This design was run with a modified .lib file in place of the original IHP SG13G2 PDK's. Gate delays, capacitances and power were changed (see the excerpt below), so these are not the results of the original IHP SG13G2. The PDK's .lef, .gds and wire RC files are unchanged.

File: src/rtl/wb_queue.sv
// Writeback queue in front of the 8x8 register file: in-order FIFO of (addr, data)
// results drained one per cycle into a registered write port, with newest-value forwarding.
module wb_queue #(
    parameter int DEPTH = 4,
    parameter int CW    = 3
) (
    input  logic          clk,
    input  logic          rstn,
    input  logic          in_valid,
    output logic          in_ready,
    input  logic [2:0]    in_wa,
    input  logic [7:0]    in_wd,
    input  logic          hold,
    output logic          we,
    output logic [2:0]    wa,
    output logic [7:0]    wd,
    input  logic [2:0]    ra1,
    input  logic [2:0]    ra2,
    output logic          fwd1_hit,
    output logic          fwd2_hit,
    output logic [7:0]    fwd1_data,
    output logic [7:0]    fwd2_data,
    output logic [CW-1:0] count,
    output logic          empty
);

    localparam int PW = (DEPTH > 1) ? $clog2(DEPTH) : 1;

    logic [2:0]    q_wa_q [DEPTH];
    logic [2:0]    q_wa_d [DEPTH];
    logic [7:0]    q_wd_q [DEPTH];
    logic [7:0]    q_wd_d [DEPTH];
    logic [PW-1:0] head_q, head_d;
    logic [PW-1:0] tail_q, tail_d;
    logic [CW-1:0] count_q, count_d;
    logic          we_q, we_d;
    logic [2:0]    wa_q, wa_d;
    logic [7:0]    wd_q, wd_d;

    logic          push;
    logic          pop;

    // Handshake: a transfer happens on a rising edge where in_valid && in_ready.
    // in_ready looks only at the stored count, so a full queue stalls even while draining.
    assign in_ready = (count_q < CW'(DEPTH));
    assign push     = in_valid && in_ready && (in_wa != 3'd0);
    assign pop      = (count_q != '0) && !hold;

    always_comb begin
        q_wa_d  = q_wa_q;
        q_wd_d  = q_wd_q;
        head_d  = head_q;
        tail_d  = tail_q;
        count_d = count_q;
        we_d    = pop;
        wa_d    = wa_q;
        wd_d    = wd_q;
        if (push) begin
            q_wa_d[tail_q] = in_wa;
            q_wd_d[tail_q] = in_wd;
            tail_d         = tail_q + PW'(1);
        end
        if (pop) begin
            wa_d   = q_wa_q[head_q];
            wd_d   = q_wd_q[head_q];
            head_d = head_q + PW'(1);
        end
        case ({push, pop})
            2'b10:   count_d = count_q + CW'(1);
            2'b01:   count_d = count_q - CW'(1);
            default: count_d = count_q;
        endcase
    end

    always_ff @(posedge clk or negedge rstn) begin
        if (!rstn) begin
            for (int i = 0; i < DEPTH; i++) begin
                q_wa_q[i] <= 3'd0;
                q_wd_q[i] <= 8'd0;
            end
            head_q  <= '0;
            tail_q  <= '0;
            count_q <= '0;
            we_q    <= 1'b0;
            wa_q    <= 3'd0;
            wd_q    <= 8'd0;
        end else begin
            q_wa_q  <= q_wa_d;
            q_wd_q  <= q_wd_d;
            head_q  <= head_d;
            tail_q  <= tail_d;
            count_q <= count_d;
            we_q    <= we_d;
            wa_q    <= wa_d;
            wd_q    <= wd_d;
        end
    end

    logic [2:0]    look_ra   [2];
    logic          look_hit  [2];
    logic [7:0]    look_data [2];
    logic [PW-1:0] idx;

    assign look_ra[0] = ra1;
    assign look_ra[1] = ra2;

    // Scan oldest to newest so the newest matching entry overrides; write register is lowest.
    always_comb begin
        idx = '0;
        for (int p = 0; p < 2; p++) begin
            look_hit[p]  = 1'b0;
            look_data[p] = 8'd0;
            if (look_ra[p] != 3'd0) begin
                if (we_q && (wa_q == look_ra[p])) begin
                    look_hit[p]  = 1'b1;
                    look_data[p] = wd_q;
                end
                for (int i = 0; i < DEPTH; i++) begin
                    idx = head_q + PW'(i);
                    if ((CW'(i) < count_q) && (q_wa_q[idx] == look_ra[p])) begin
                        look_hit[p]  = 1'b1;
                        look_data[p] = q_wd_q[idx];
                    end
                end
            end
        end
    end

    assign fwd1_hit  = look_hit[0];
    assign fwd1_data = look_data[0];
    assign fwd2_hit  = look_hit[1];
    assign fwd2_data = look_data[1];

    assign we    = we_q;
    assign wa    = wa_q;
    assign wd    = wd_q;
    assign count = count_q;
    assign empty = (count_q == '0);

endmodule

File: config.mk
export PLATFORM = ihp-sg13g2
export DESIGN_NAME = wb_queue
export DESIGN_NICKNAME = d
export VERILOG_FILES = /design/src/rtl/wb_queue.sv
export SDC_FILE = /design/constraint.sdc
export NUM_CORES = 1
export LEC_CHECK = 0
export ABC_AREA = 1
export BUFFER_PORTS_ARGS = -buffer_cell sg13g2_buf_2
export CAP_MARGIN = 20
export CORE_UTILIZATION = 50
export CTS_CLUSTER_SIZE = 7
export DETAILED_ROUTE_END_ITERATION = 8
export GPL_TIMING_DRIVEN = 0
export LIB_FILES = /design/modified/sg13g2_stdcell_typ_1p20V_25C.lib
export PLACE_DENSITY = 0.72
export SETUP_SLACK_MARGIN = 0.3
export SLEW_MARGIN = 0
export SYNTH_ARGS = -nofsm -noshare
export SYNTH_HDL_FRONTEND = slang
export SYNTH_SLANG_ARGS = --single-unit
File: constraint.sdc
create_clock -name clk -period 3.4 [get_ports clk]
set_input_delay 1.02 -clock clk [delete_from_list [all_inputs] [get_ports clk]]
set_output_delay 1.02 -clock clk [all_outputs]
set_load 0.005 [all_outputs]
File: ihp-sg13g2_excerpts/config.mk
# Excerpt of ihp-sg13g2/config.mk
# A value set with ?= is a default, which the design's own settings replace.
export DONT_USE_CELLS += \
sg13g2_lgcp_1 \
sg13g2_sighold \
sg13g2_slgcp_1 \
sg13g2_dfrbp_2
export IO_PLACER_V ?= Metal2
export IO_PLACER_H ?= Metal3
export CORE_MARGIN ?= 17.5
export PLACE_DENSITY ?= 0.65
export MIN_ROUTING_LAYER    ?= Metal2
export MAX_ROUTING_LAYER    ?= Metal5
File: ihp-sg13g2_excerpts/tech.lef
# Excerpt of ihp-sg13g2/lef/sg13g2_tech.lef
LAYER Metal2
  TYPE ROUTING ;
  DIRECTION VERTICAL ;
  PITCH 0.48 ;
  WIDTH 0.20 ;
END Metal2
LAYER Metal3
  TYPE ROUTING ;
  DIRECTION HORIZONTAL ;
  PITCH 0.42 ;
  WIDTH 0.20 ;
END Metal3
LAYER Metal4
  TYPE ROUTING ;
  DIRECTION VERTICAL ;
  PITCH 0.48 ;
  WIDTH 0.20 ;
END Metal4
LAYER Metal5
  TYPE ROUTING ;
  DIRECTION HORIZONTAL ;
  PITCH 0.42 ;
  WIDTH 0.20 ;
END Metal5
# Excerpt of ihp-sg13g2/lef/sg13g2_stdcell.lef
SITE CoreSite
  CLASS CORE ;
  SIZE 0.48 BY 3.78 ;
END CoreSite
File: ihp-sg13g2_excerpts/setRC.tcl
# Excerpt of ihp-sg13g2/setRC.tcl
# kohm/um and pF/um, for estimates until the routed wires are extracted.
set_layer_rc -layer Metal2 -resistance 2.53519E-03 -capacitance 1.69121E-04
set_layer_rc -layer Metal3 -resistance 1.54329E-03 -capacitance 1.82832E-04
set_layer_rc -layer Metal4 -resistance 6.31424E-04 -capacitance 1.66454E-04
set_layer_rc -layer Metal5 -resistance 6.84051E-04 -capacitance 8.57431E-05
set_wire_rc -signal -resistance 2.07259E-03 -capacitance 1.73072E-04
set_wire_rc -clock -resistance 2.48603E-03 -capacitance 1.44812E-04
File: ihp-sg13g2_excerpts/modified/cells.lib
/* Modified .lib (not the original IHP SG13G2 values) */
/* Excerpt of the modified library that the flow read. Cells: for some kinds of gate, the type with
   the most total area after synthesis. Some cells of the worst setup path after layout are
   included. Delay tables are given for some arcs of that path, cut to the rows and columns near its
   slews and loads. Where several tables fit an arc's edges, the slowest sets its delay; tables that
   set no delay on this path are left out. The other tables are samples, cut to their first index
   points. Other cells, attributes and tables are omitted. */
/* /design/modified/sg13g2_stdcell_typ_1p20V_25C.lib (modified) */
library (sg13g2_stdcell_typ_1p20V_25C) {
  delay_model : table_lookup;
  capacitive_load_unit (1,pf);
  leakage_power_unit : "1pW";
  time_unit : "1ns";
  voltage_unit : "1V";
  nom_voltage : 1.2;
  power_lut_template (POWER_7x7ds1) {
    variable_1 : input_transition_time;
    variable_2 : total_output_net_capacitance;
  }
  lu_table_template (TIMING_DELAY_7x7ds1) {
    variable_1 : input_net_transition;
    variable_2 : total_output_net_capacitance;
  }
  power_lut_template (passive_POWER_7x1ds1) {
    variable_1 : input_transition_time;
  }
  cell (sg13g2_a21oi_1) {
    area : 9.072;
    cell_leakage_power : 239.257;
    pin (Y) {
      direction : "output";
      function : "!((A1*A2)+B1)";
      max_capacitance : 0.3;
      timing () {
        related_pin : "A1";
        timing_sense : negative_unate;
        timing_type : combinational;
        cell_rise (TIMING_DELAY_7x7ds1) {
          index_1 ("0.0186, 0.0966, 0.174");
          index_2 ("0.001, 0.0234");
          values ( \
            "0.0403428, 0.153685", \
            "0.0624771, 0.181599", \
            "0.0745935, 0.205069" \
          );
        }
      }
    }
    pin (A1) {
      direction : "input";
      capacitance : 0.00298378;
      rise_capacitance : 0.00295606;
      fall_capacitance : 0.0030115;
    }
    pin (A2) {
      direction : "input";
      capacitance : 0.003019;
      rise_capacitance : 0.00306486;
      fall_capacitance : 0.00297313;
    }
    pin (B1) {
      direction : "input";
      capacitance : 0.00284951;
      rise_capacitance : 0.00291931;
      fall_capacitance : 0.00277971;
    }
  }
  cell (sg13g2_and2_1) {
    area : 9.072;
    cell_leakage_power : 272.468;
    pin (X) {
      direction : "output";
      function : "(A*B)";
      max_capacitance : 0.3;
      timing () {
        related_pin : "A";
        timing_sense : positive_unate;
        timing_type : combinational;
        cell_rise (TIMING_DELAY_7x7ds1) {
          index_1 ("0.0186, 0.0966");
          index_2 ("0.001, 0.0234, 0.039");
          values ( \
            "0.053701, 0.109416, 0.144816", \
            "0.0797746, 0.136278, 0.171616" \
          );
        }
      }
    }
    pin (A) {
      direction : "input";
      capacitance : 0.00277139;
      rise_capacitance : 0.00277336;
      fall_capacitance : 0.00276941;
    }
    pin (B) {
      direction : "input";
      capacitance : 0.00276437;
      rise_capacitance : 0.00282256;
      fall_capacitance : 0.00270619;
    }
  }
  cell (sg13g2_buf_1) {
    area : 7.2576;
    cell_leakage_power : 163.269;
    pin (X) {
      direction : "output";
      function : "A";
      max_capacitance : 0.3;
    }
    pin (A) {
      direction : "input";
      capacitance : 0.00212759;
      rise_capacitance : 0.00215517;
      fall_capacitance : 0.00210001;
    }
  }
  cell (sg13g2_buf_4) {
    area : 14.5152;
    pin (X) {
      direction : "output";
      function : "A";
      max_capacitance : 1.2;
      timing () {
        related_pin : "A";
        timing_sense : positive_unate;
        timing_type : combinational;
        cell_rise (TIMING_DELAY_7x7ds1) {
          index_1 ("0.0186, 0.0966");
          index_2 ("0.001, 0.0936, 0.156");
          values ( \
            "0.0673196, 0.139148, 0.180969", \
            "0.106934, 0.179886, 0.22149" \
          );
        }
      }
    }
    pin (A) {
      direction : "input";
      capacitance : 0.00348002;
      rise_capacitance : 0.00362765;
      fall_capacitance : 0.0033324;
    }
  }
  cell (sg13g2_dfrbpq_1) {
    area : 48.9888;
    cell_leakage_power : 1112.92;
    pin (Q) {
      direction : "output";
      function : "IQ";
      max_capacitance : 0.3;
      timing () {
        related_pin : "CLK";
        timing_sense : non_unate;
        timing_type : rising_edge;
        cell_rise (TIMING_DELAY_7x7ds1) {
          index_1 ("0.0186, 0.0966, 0.174");
          index_2 ("0.001, 0.0234, 0.039");
          values ( \
            "0.151623, 0.214909, 0.256926", \
            "0.188067, 0.251911, 0.29404", \
            "0.212965, 0.276693, 0.318811" \
          );
        }
      }
    }
    pin (CLK) {
      direction : "input";
      capacitance : 0.00329592;
      rise_capacitance : 0.00353353;
      fall_capacitance : 0.00301871;
      internal_power () {
        rise_power (passive_POWER_7x1ds1) {
          index_1 ("0.0186, 0.0966");
          values ( \
            "0.0112677, 0.0108737" \
          );
        }
      }
    }
    pin (D) {
      direction : "input";
      capacitance : 0.00168935;
      rise_capacitance : 0.00167734;
      fall_capacitance : 0.00170137;
    }
    pin (RESET_B) {
      direction : "input";
      capacitance : 0.00605313;
      rise_capacitance : 0.00606494;
      fall_capacitance : 0.00604327;
    }
    ff (IQ,IQN) {
      clear : "RESET_B'";
      clocked_on : "CLK";
      next_state : "D";
    }
  }
  cell (sg13g2_inv_1) {
    area : 5.4432;
    cell_leakage_power : 81.2741;
    pin (Y) {
      direction : "output";
      function : "!(A)";
      max_capacitance : 0.3;
    }
    pin (A) {
      direction : "input";
      capacitance : 0.00232263;
      rise_capacitance : 0.00236455;
      fall_capacitance : 0.00228073;
    }
  }
  cell (sg13g2_inv_2) {
    area : 7.2576;
    pin (Y) {
      direction : "output";
      function : "!(A)";
      max_capacitance : 0.6;
      timing () {
        related_pin : "A";
        timing_sense : negative_unate;
        timing_type : combinational;
        cell_fall (TIMING_DELAY_7x7ds1) {
          index_1 ("0.0966, 0.174");
          index_2 ("0.001, 0.0468, 0.078");
          values ( \
            "0.0448257, 0.153596, 0.203102", \
            "0.0562805, 0.198059, 0.256252" \
          );
        }
      }
    }
    pin (A) {
      direction : "input";
      capacitance : 0.00459665;
      rise_capacitance : 0.00467888;
      fall_capacitance : 0.00451441;
    }
  }
  cell (sg13g2_mux2_1) {
    area : 18.144;
    cell_leakage_power : 431.093;
    pin (X) {
      direction : "output";
      function : "(!S*A0)+(S*A1)";
      max_capacitance : 0.3;
      timing () {
        related_pin : "A0";
        timing_sense : positive_unate;
        timing_type : combinational;
        cell_rise (TIMING_DELAY_7x7ds1) {
          index_1 ("0.0186, 0.0966, 0.174");
          index_2 ("0.001, 0.0234");
          values ( \
            "0.068431, 0.1296", \
            "0.0991918, 0.160649", \
            "0.120124, 0.182355" \
          );
        }
      }
    }
    pin (A0) {
      direction : "input";
      capacitance : 0.0025303;
      rise_capacitance : 0.00256894;
      fall_capacitance : 0.00249165;
    }
    pin (A1) {
      direction : "input";
      capacitance : 0.002625;
      rise_capacitance : 0.00266348;
      fall_capacitance : 0.00258651;
    }
    pin (S) {
      direction : "input";
      capacitance : 0.00459578;
      rise_capacitance : 0.0046379;
      fall_capacitance : 0.00455367;
    }
  }
  cell (sg13g2_nand2_1) {
    area : 7.2576;
    cell_leakage_power : 129.181;
    pin (Y) {
      direction : "output";
      function : "!(A*B)";
      max_capacitance : 0.3;
      timing () {
        related_pin : "A";
        timing_sense : negative_unate;
        timing_type : combinational;
        cell_rise (TIMING_DELAY_7x7ds1) {
          index_1 ("0.0186, 0.0966, 0.174");
          index_2 ("0.001, 0.0234");
          values ( \
            "0.0218093, 0.0833859", \
            "0.0419574, 0.124332", \
            "0.0520121, 0.156776" \
          );
        }
      }
      internal_power () {
        related_pin : "B";
        rise_power (POWER_7x7ds1) {
          index_1 ("0.0186, 0.0966");
          index_2 ("0.001, 0.0234, 0.039");
          values ( \
            "0.00164961, 0.00177438, 0.00175351", \
            "0.0015206, 0.00165926, 0.00166365" \
          );
        }
      }
    }
    pin (A) {
      direction : "input";
      capacitance : 0.0026262;
      rise_capacitance : 0.00266415;
      fall_capacitance : 0.00258824;
    }
    pin (B) {
      direction : "input";
      capacitance : 0.00271009;
      rise_capacitance : 0.00281739;
      fall_capacitance : 0.00260278;
    }
  }
  cell (sg13g2_nor2_1) {
    area : 7.2576;
    cell_leakage_power : 159.213;
    pin (Y) {
      direction : "output";
      function : "!(A+B)";
      max_capacitance : 0.3;
    }
    pin (A) {
      direction : "input";
      capacitance : 0.00307109;
      rise_capacitance : 0.0030423;
      fall_capacitance : 0.00309987;
    }
    pin (B) {
      direction : "input";
      capacitance : 0.00294825;
      rise_capacitance : 0.0030227;
      fall_capacitance : 0.00287379;
    }
  }
  cell (sg13g2_nor4_2) {
    area : 21.7728;
    pin (Y) {
      direction : "output";
      function : "!(A+B+C+D)";
      max_capacitance : 0.6;
      timing () {
        related_pin : "C";
        timing_sense : negative_unate;
        timing_type : combinational;
        cell_rise (TIMING_DELAY_7x7ds1) {
          index_1 ("0.0186, 0.0966");
          index_2 ("0.001, 0.0468, 0.078");
          values ( \
            "0.0850853, 0.340851, 0.512382", \
            "0.107103, 0.365145, 0.537195" \
          );
        }
      }
    }
    pin (A) {
      direction : "input";
      capacitance : 0.00581647;
      rise_capacitance : 0.00574927;
      fall_capacitance : 0.00588365;
    }
    pin (B) {
      direction : "input";
      capacitance : 0.00577433;
      rise_capacitance : 0.00575681;
      fall_capacitance : 0.00579185;
    }
    pin (C) {
      direction : "input";
      capacitance : 0.00572878;
      rise_capacitance : 0.00575715;
      fall_capacitance : 0.00570041;
    }
    pin (D) {
      direction : "input";
      capacitance : 0.00558931;
      rise_capacitance : 0.00577587;
      fall_capacitance : 0.00540275;
    }
  }
  cell (sg13g2_o21ai_1) {
    area : 9.072;
    cell_leakage_power : 352.059;
    pin (Y) {
      direction : "output";
      function : "!((A1+A2)*B1)";
      max_capacitance : 0.3;
      timing () {
        related_pin : "A1";
        timing_sense : negative_unate;
        timing_type : combinational;
        cell_rise (TIMING_DELAY_7x7ds1) {
          index_1 ("0.0186, 0.0966, 0.174");
          index_2 ("0.001, 0.0234, 0.039");
          values ( \
            "0.0621626, 0.207973, 0.307815", \
            "0.0886739, 0.23811, 0.338215", \
            "0.105912, 0.263901, 0.364373" \
          );
        }
      }
      internal_power () {
        related_pin : "B1";
        rise_power (POWER_7x7ds1) {
          index_1 ("0.0186, 0.0966, 0.174");
          index_2 ("0.001, 0.0234, 0.039");
          values ( \
            "0.00179519, 0.00233957, 0.00233149", \
            "0.00163261, 0.00208938, 0.00213069", \
            "0.00178979, 0.00193604, 0.00208058" \
          );
        }
      }
    }
    pin (A1) {
      direction : "input";
      capacitance : 0.00286582;
      rise_capacitance : 0.00294455;
      fall_capacitance : 0.00278708;
    }
    pin (A2) {
      direction : "input";
      capacitance : 0.00283951;
      rise_capacitance : 0.00299841;
      fall_capacitance : 0.00268061;
    }
    pin (B1) {
      direction : "input";
      capacitance : 0.00272819;
      rise_capacitance : 0.00280468;
      fall_capacitance : 0.00265169;
    }
  }
  cell (sg13g2_xnor2_1) {
    area : 14.5152;
    cell_leakage_power : 274.621;
    pin (Y) {
      direction : "output";
      function : "!(A^B)";
      max_capacitance : 0.3;
      timing () {
        related_pin : "A";
        timing_sense : positive_unate;
        timing_type : combinational;
        when : "B";
        cell_fall (TIMING_DELAY_7x7ds1) {
          index_1 ("0.0186, 0.0966, 0.174");
          index_2 ("0.001, 0.0234");
          values ( \
            "0.0640737, 0.151155", \
            "0.0960606, 0.183325", \
            "0.117157, 0.204851" \
          );
        }
      }
    }
    pin (A) {
      direction : "input";
      capacitance : 0.00584666;
      rise_capacitance : 0.00588118;
      fall_capacitance : 0.00581214;
    }
    pin (B) {
      direction : "input";
      capacitance : 0.00529184;
      rise_capacitance : 0.00531399;
      fall_capacitance : 0.00526969;
    }
  }
}
Results with the modified .lib:
# Yosys cells after proc, flatten, opt, wreduce, memory -nomap -nowiden
# Cells that the tools add are included.
[totals] regBits=63
[op_classes] n_mux=55 bitwise_logic=5 n_addsub=6 n_eq_ne=12 reduce_logical=21 magnitude_cmp=11
[ops] operator="$mux W8" count=21
[ops] operator="$bmux W8 S2" count=4
[ops] operator="$bwmux W32" count=1
[ops] operator="$eq A3 B3 Y1" count=10
[ops] operator="$mux W3" count=9
[ops] operator="$bmux W3 S2" count=4
[ops] operator="$demux W8 S2" count=1
[ops] operator="$ge A3 B3 Y1 const B" count=5
[ops] operator="$not A2 Y3" count=5
[ops] operator="$logic_and A1 B1 Y1" count=14
[ops] operator="$bwmux W12" count=1
[ops] operator="$mux W1" count=12
[ops] operator="$reduce_bool A3 Y1" count=4
[ops] operator="$demux W3 S2" count=1
[ops] operator="$lt A1 B3 Y1 const A" count=2
[ops] operator="$lt A2 B3 Y1 const A" count=2
[ops] operator="$pmux W3 S2" count=1
[ops] operator="$add A2 B1 Y2 const B" count=2
[ops] operator="$add A2 B2 Y2 const B" count=2
[ops] operator="$add A3 B1 Y3 const B" count=1
[ops] operator="$logic_not A3 Y1" count=1
[ops] operator="$lt A3 B1 Y1 const B" count=1
[ops] operator="$lt A3 B3 Y1 const B" count=1
[ops] operator="$sub A3 B1 Y3 const B" count=1
[ops] operator="other kinds (4)" count=4

# Depth between registers and ports, before layout
[depth] ltp_word=11 ltp_mapped=15 mapped_depth_nobuf=13

# Worst setup path after synthesis
# OpenSTA, ideal clock, no wires.
[synth_timing] kind="input to output" from="input port ra1[2]" to="output port fwd1_data[6]" stages=7 arrival_ns=1.848 path_buffers=2 setup_slack_ns=0.532 path_cell_list="buf_1 > inv_1 > xnor2_1 > nor4_2 > buf_8 > a21o_2 > a21oi_2"
[synth_via] elab_chain_len=8
[synth_rtl] element="start: declaration" line_no="17" text="input logic [2:0] ra1,"
[synth_rtl] element="$eq A3 B3 Y1" line_no="114" text="if (we_q && (wa_q == look_ra[p])) begin"
[synth_rtl] element="$logic_and A1 B1 Y1" line_no="114"
[synth_rtl] element="$mux W8" line_no="114"
[synth_rtl] element="$mux W8 (4 in a row)" line_no="120" text="if ((CW'(i) < count_q) && (q_wa_q[idx] == look_ra[p])) begin"
[synth_rtl] element="$mux W8 *" line_no="113" text="if (look_ra[p] != 3'd0) begin"
[synth_rtl] element="end: declaration" line_no="21" text="output logic [7:0] fwd1_data,"
# Mark *: on every way between the ends. The rest lies on a longest branch, timed or not.

# Final worst setup path
[layout_timing] from="input port ra1[1]" to="output port fwd1_hit"
[layout_via] elab_chain_len=8
[layout_rtl] element="$eq A3 B3 Y1" line_no="114"
[layout_rtl] element="$logic_and A1 B1 Y1" line_no="114"
[layout_rtl] element="$mux W1" line_no="114"
[layout_rtl] element="$mux W1 (4 in a row)" line_no="120"
[layout_rtl] element="$mux W1 *" line_no="113"
[layout_rtl] element="end: declaration" line_no="19" text="output logic fwd1_hit,"
# Marked as above.

# Cells and area after synthesis, for the excerpt's cell types
[synth_cells_by_type] cell="dfrbpq_1" count=63 total_area_um2=3086.3
[synth_cells_by_type] cell="nand2_1" count=149 total_area_um2=1081.4
[synth_cells_by_type] cell="o21ai_1" count=77 total_area_um2=698.5
[synth_cells_by_type] cell="a21oi_1" count=64 total_area_um2=580.6
[synth_cells_by_type] cell="mux2_1" count=25 total_area_um2=453.6
[synth_cells_by_type] cell="nor2_1" count=42 total_area_um2=304.8
[synth_cells_by_type] cell="xnor2_1" count=20 total_area_um2=290.3
[synth_cells_by_type] cell="inv_1" count=48 total_area_um2=261.3
[synth_cells_by_type] cell="buf_1" count=26 total_area_um2=188.7
[synth_cells_by_type] cell="and2_1" count=11 total_area_um2=99.8
[synth_cells_by_type] cell="nor4_2" count=4 total_area_um2=87.1
[synth_cells_by_type] cell="buf_4" count=3 total_area_um2=43.5
[synth_cells_by_type] cell="inv_2" count=5 total_area_um2=36.3
[synth_cells_by_type] cell="types not in the excerpt (19)" count=138 total_area_um2=1596.6
[synth_cells_by_type] cell="total" count=675 total_area_um2=8808.9

# Slew, load and delay along the final worst setup path
# Extracted parasitics: loads include the wires, and delays are computed at the effective capacitance, not at the whole load.
[layout_launch] kind="input to output" input_arrival_ns=1.0200
[layout_arcs] cell="buf_1" arc="A->X" edges="rise->rise" input_wire_delay_ns=0.0000 input_transition_ns=0.0001 fanout=5 load_cap_pF=0.0356 arc_delay_ns=0.1338
[layout_arcs] cell="inv_2" arc="A->Y" edges="rise->fall" input_wire_delay_ns=0.0005 input_transition_ns=0.1428 fanout=3 load_cap_pF=0.0201 arc_delay_ns=0.1051
[layout_arcs] cell="xnor2_1" arc="A->Y" edges="fall->fall" input_wire_delay_ns=0.0002 input_transition_ns=0.0767 fanout=1 load_cap_pF=0.0080 arc_delay_ns=0.1153
[layout_arcs] cell="nor4_2" arc="C->Y" edges="fall->rise" input_wire_delay_ns=0.0001 input_transition_ns=0.0618 fanout=1 load_cap_pF=0.0044 arc_delay_ns=0.1164
[layout_arcs] cell="buf_2" arc="A->X" edges="rise->rise" input_wire_delay_ns=0.0000 input_transition_ns=0.0946 fanout=2 load_cap_pF=0.0276 arc_delay_ns=0.1267
[layout_arcs] cell="buf_8" arc="A->X" edges="rise->rise" input_wire_delay_ns=0.0012 input_transition_ns=0.0638 fanout=3 load_cap_pF=0.0127 arc_delay_ns=0.0783
[layout_arcs] cell="buf_4" arc="A->X" edges="rise->rise" input_wire_delay_ns=0.0000 input_transition_ns=0.0209 fanout=8 load_cap_pF=0.0447 arc_delay_ns=0.1018
[layout_arcs] cell="nor3_1" arc="C->Y" edges="rise->fall" input_wire_delay_ns=0.0011 input_transition_ns=0.0562 fanout=1 load_cap_pF=0.0046 arc_delay_ns=0.0418
[layout_arcs] cell="a21oi_1" arc="A1->Y" edges="fall->rise" input_wire_delay_ns=0.0000 input_transition_ns=0.0540 fanout=1 load_cap_pF=0.0070 arc_delay_ns=0.0813
[layout_arcs] cell="buf_2" arc="A->X" edges="rise->rise" input_wire_delay_ns=0.0001 input_transition_ns=0.0814 fanout=1 load_cap_pF=0.0083 arc_delay_ns=0.0926
[layout_path_end] arrival_ns=2.0166 t_required_ns=2.3800 setup_slack_ns=0.3634

Results with the modified .lib:
==> metrics <==
outcome finished, violations left; failing checks fanout limit; Rel. slew slack 89.1%; port bufs 51; Required @ worst endpoint 2.38 ns; most frequent cells in the layout 146 x nand2_1, 77 x o21ai_1, 73 x buf_2; Yosys cell types 32; Antenna Cells 0; synth top area cells dfrbpq_1 35%, nand2_1 12%, o21ai_1 7.9%; root buffer cell buf_4; first-pass GRT wire length 33600 um; complex-gate fraction of the synthesized area 20.1%; initial antenna violation count 0; hold depth 2; YS warnings 1; Hold Crit Start q_wd_q[30]; sequential area share after synthesis 35.0%; final-report hold violation count 0; Hold EP q_wd_q[30]; Die Span X 168 um; maxcap violations 0; Iter 0 DRT Violations 392; pwr dens 484 nW/um^2; total CTS buffers 17; TNS Setup 0 ns; largest family of logic cells by synthesized area simple AND/OR/NAND/NOR gates; Max stage delay on crit path 0.13 ns; area grow syn2layout 17.5%; skew final 0.00438 ns; minimum clock period 3.04 ns; buffer and inverter count on the worst path 6; fin crit share 89.3%; grt ovf 0; Placed Cells 779; Crit Path Max Fanout 8; final WL 21300 um; Core Region 17000 sq um; Routability Congestion 0.500; FF-to-FF Start count[2]; CP delay by family, top buffers and inverters; Leak 1090 nW; Net count, final 829; critical path cell sequence buf_1, inv_2, xnor2_1, nor4_2, buf_2, buf_8, buf_4, nor3_1, a21oi_1, buf_2; commonest non-fill, non-tap cell in the layout nand2_1; hold buffers post-CTS 0; endpoint class of the critical path output pin; R2R Setup Slk 1.91 ns; TritonCTS Sinks 63; FMAX 329 MHz; reg2reg path depth 10; Pre-Repair DR Iteration Count 5; Post-Syn Area per Cell 13.1 sq um; die area 28100 sq um; Worst VDD drop 9950 uV; vias per cell 6.41; Worst Setup SP ra1[1]; max-slew violation count 0; RSZ-0062 raised after global routing false; Rows 34; Mapped Cells 675; vias in the first global route 5187; Worst-path clk slew 0.03 ns; routed len/inst 26.4 um; share of the synthesized area in the top cell type 35.0%; via count 5176; CTS max path bufs 2; critical path class in -> out; largest net degree at the start of global routing 17; Mapped Nets 696; share of cells above drive strength 1 20.0%; arrival time of the worst setup path 2.02 ns; IO Pins 56; Hold Crit Class reg -> reg; XOR/XNOR Fraction of Synth Area 3.63%; initial core utilization 51.9%; worst slew pin tran 0.274 ns; Reg2Reg Capture Point head_q[1]; endpoints failing setup 0; CP max-delay cell buf_1; cell accounting for the most synthesized area dfrbpq_1; Filler cells 932; ANT nets after route 0; Residual DRC 0; area share of and/or/nand/nor cells after synthesis 27.4%; Post-Layout Cell Count 807; H-tree Lvls 4; post-synthesis mux area share 5.38%; cell mode on critical path buf_2; CTS tree done; Netlist Area Pre-Place 8810 sq um; Synth Register Bits 63; Worst Setup Start Kind input pin; Tap Count 0; total track usage 10.5%; Worst-Skew Late Latency 0.30 ns; pins over their fanout limit 1; Post-DP HPWL 17300 um; die height 168 um
worst max path at each step:
stage / to / cells past startpoint
after CTS: fwd2_data[6] / 14
after global routing: fwd2_data[1] / 19
after floorplan: fwd1_data[6] / 7
final: fwd1_hit / 10
after global placement: fwd1_data[6] / 10
after detailed placement: fwd1_data[6] / 9
tightest hold or removal path, stage by stage, from the launching register on:
cell      delay [ns]
dfrbpq_1        0.17
nand2_1         0.04
o21ai_1         0.04
synthesized netlist by cell type, drive strengths merged:
cell      n
and2     11
and3      1
nand3    51
inv      53
nor2b     3
mux2     26
nor3      3
xnor2    20
nor2     46
xor2      2
a22oi     1
buf      42
o21ai    77
nor4      4
a21o     17
nand2b   11
dfrbpq   63
nand2   154
a21oi    81
a221oi    1
nand3b    8
per-stage QoR:
step / cell area (sq um) / hold slack [ns] / util, % / power (W) / setup slack (ns)
after floorplan: 8810 / 0.254 / - / 0.00341 / 0.532
after global routing: 10300 / 0.294 / 61.0 / 0.00539 / 0.287
after global placement: 9270 / 0.264 / 54.7 / 0.00410 / 0.222
after CTS: 10200 / 0.276 / 60.1 / 0.00491 / 0.318
after detailed placement: 9660 / 0.267 / 56.9 / 0.00432 / 0.0255
final: 10300 / 0.279 / 61.0 / 0.00501 / 0.363
kinds of logic after synthesis:
logic type / Yosys count
multiplexers: 26
XOR/XNOR: 22
buffers and inverters: 95
AO/OA/AOI/OAI: 177
AND/OR/NAND/NOR: 292
flip-flops: 63
layout make-up:
class	count	area, sq um	share of cell area [%]
Multi-Input combinational cell	517	4990	48.2
Inverter	53	334	3.23
Clock buffer	18	406	3.93
Buffer	42	472	4.56
Sequential cell	63	3090	29.8
Timing Repair Buffer	114	1060	10.2
registers in the layout, summed over array words and instances, names as in the netlist:
| name | cells |
|---|---|
| tail_q | 2 |
| we | 1 |
| q_wa_q | 12 |
| head_q | 2 |
| wd | 8 |
| q_wd_q | 32 |
| count | 3 |
| wa | 3 |
power breakdown:
group / total [W] / switching (W) / internal [W]
combinational: 0.00281 / 0.00165 / 0.00117
sequential: 0.00167 / 0.000164 / 0.00151
clock: 0.000522 / 0.000223 / 0.000298
total: 0.00501 / 0.00204 / 0.00297
layer usage:
metal | vias to the layer above | wire length (um) | GRT usage, %
Metal5 | - | 26 | 0
Metal4 | 5 | 1710 | 0.745
Metal3 | 248 | 8690 | 14.9
Metal2 | 2375 | 10900 | 27.8
Metal1 | 2548 | - | -
repair_timing:
action                     CTS  global route
pin swaps                    5             4
setup buffers                8             2
cloned                       0             0
gates resized for setup     28            28
setup endpoints to repair   18            17
No activity file was read; power rests on OpenSTA's default activity.
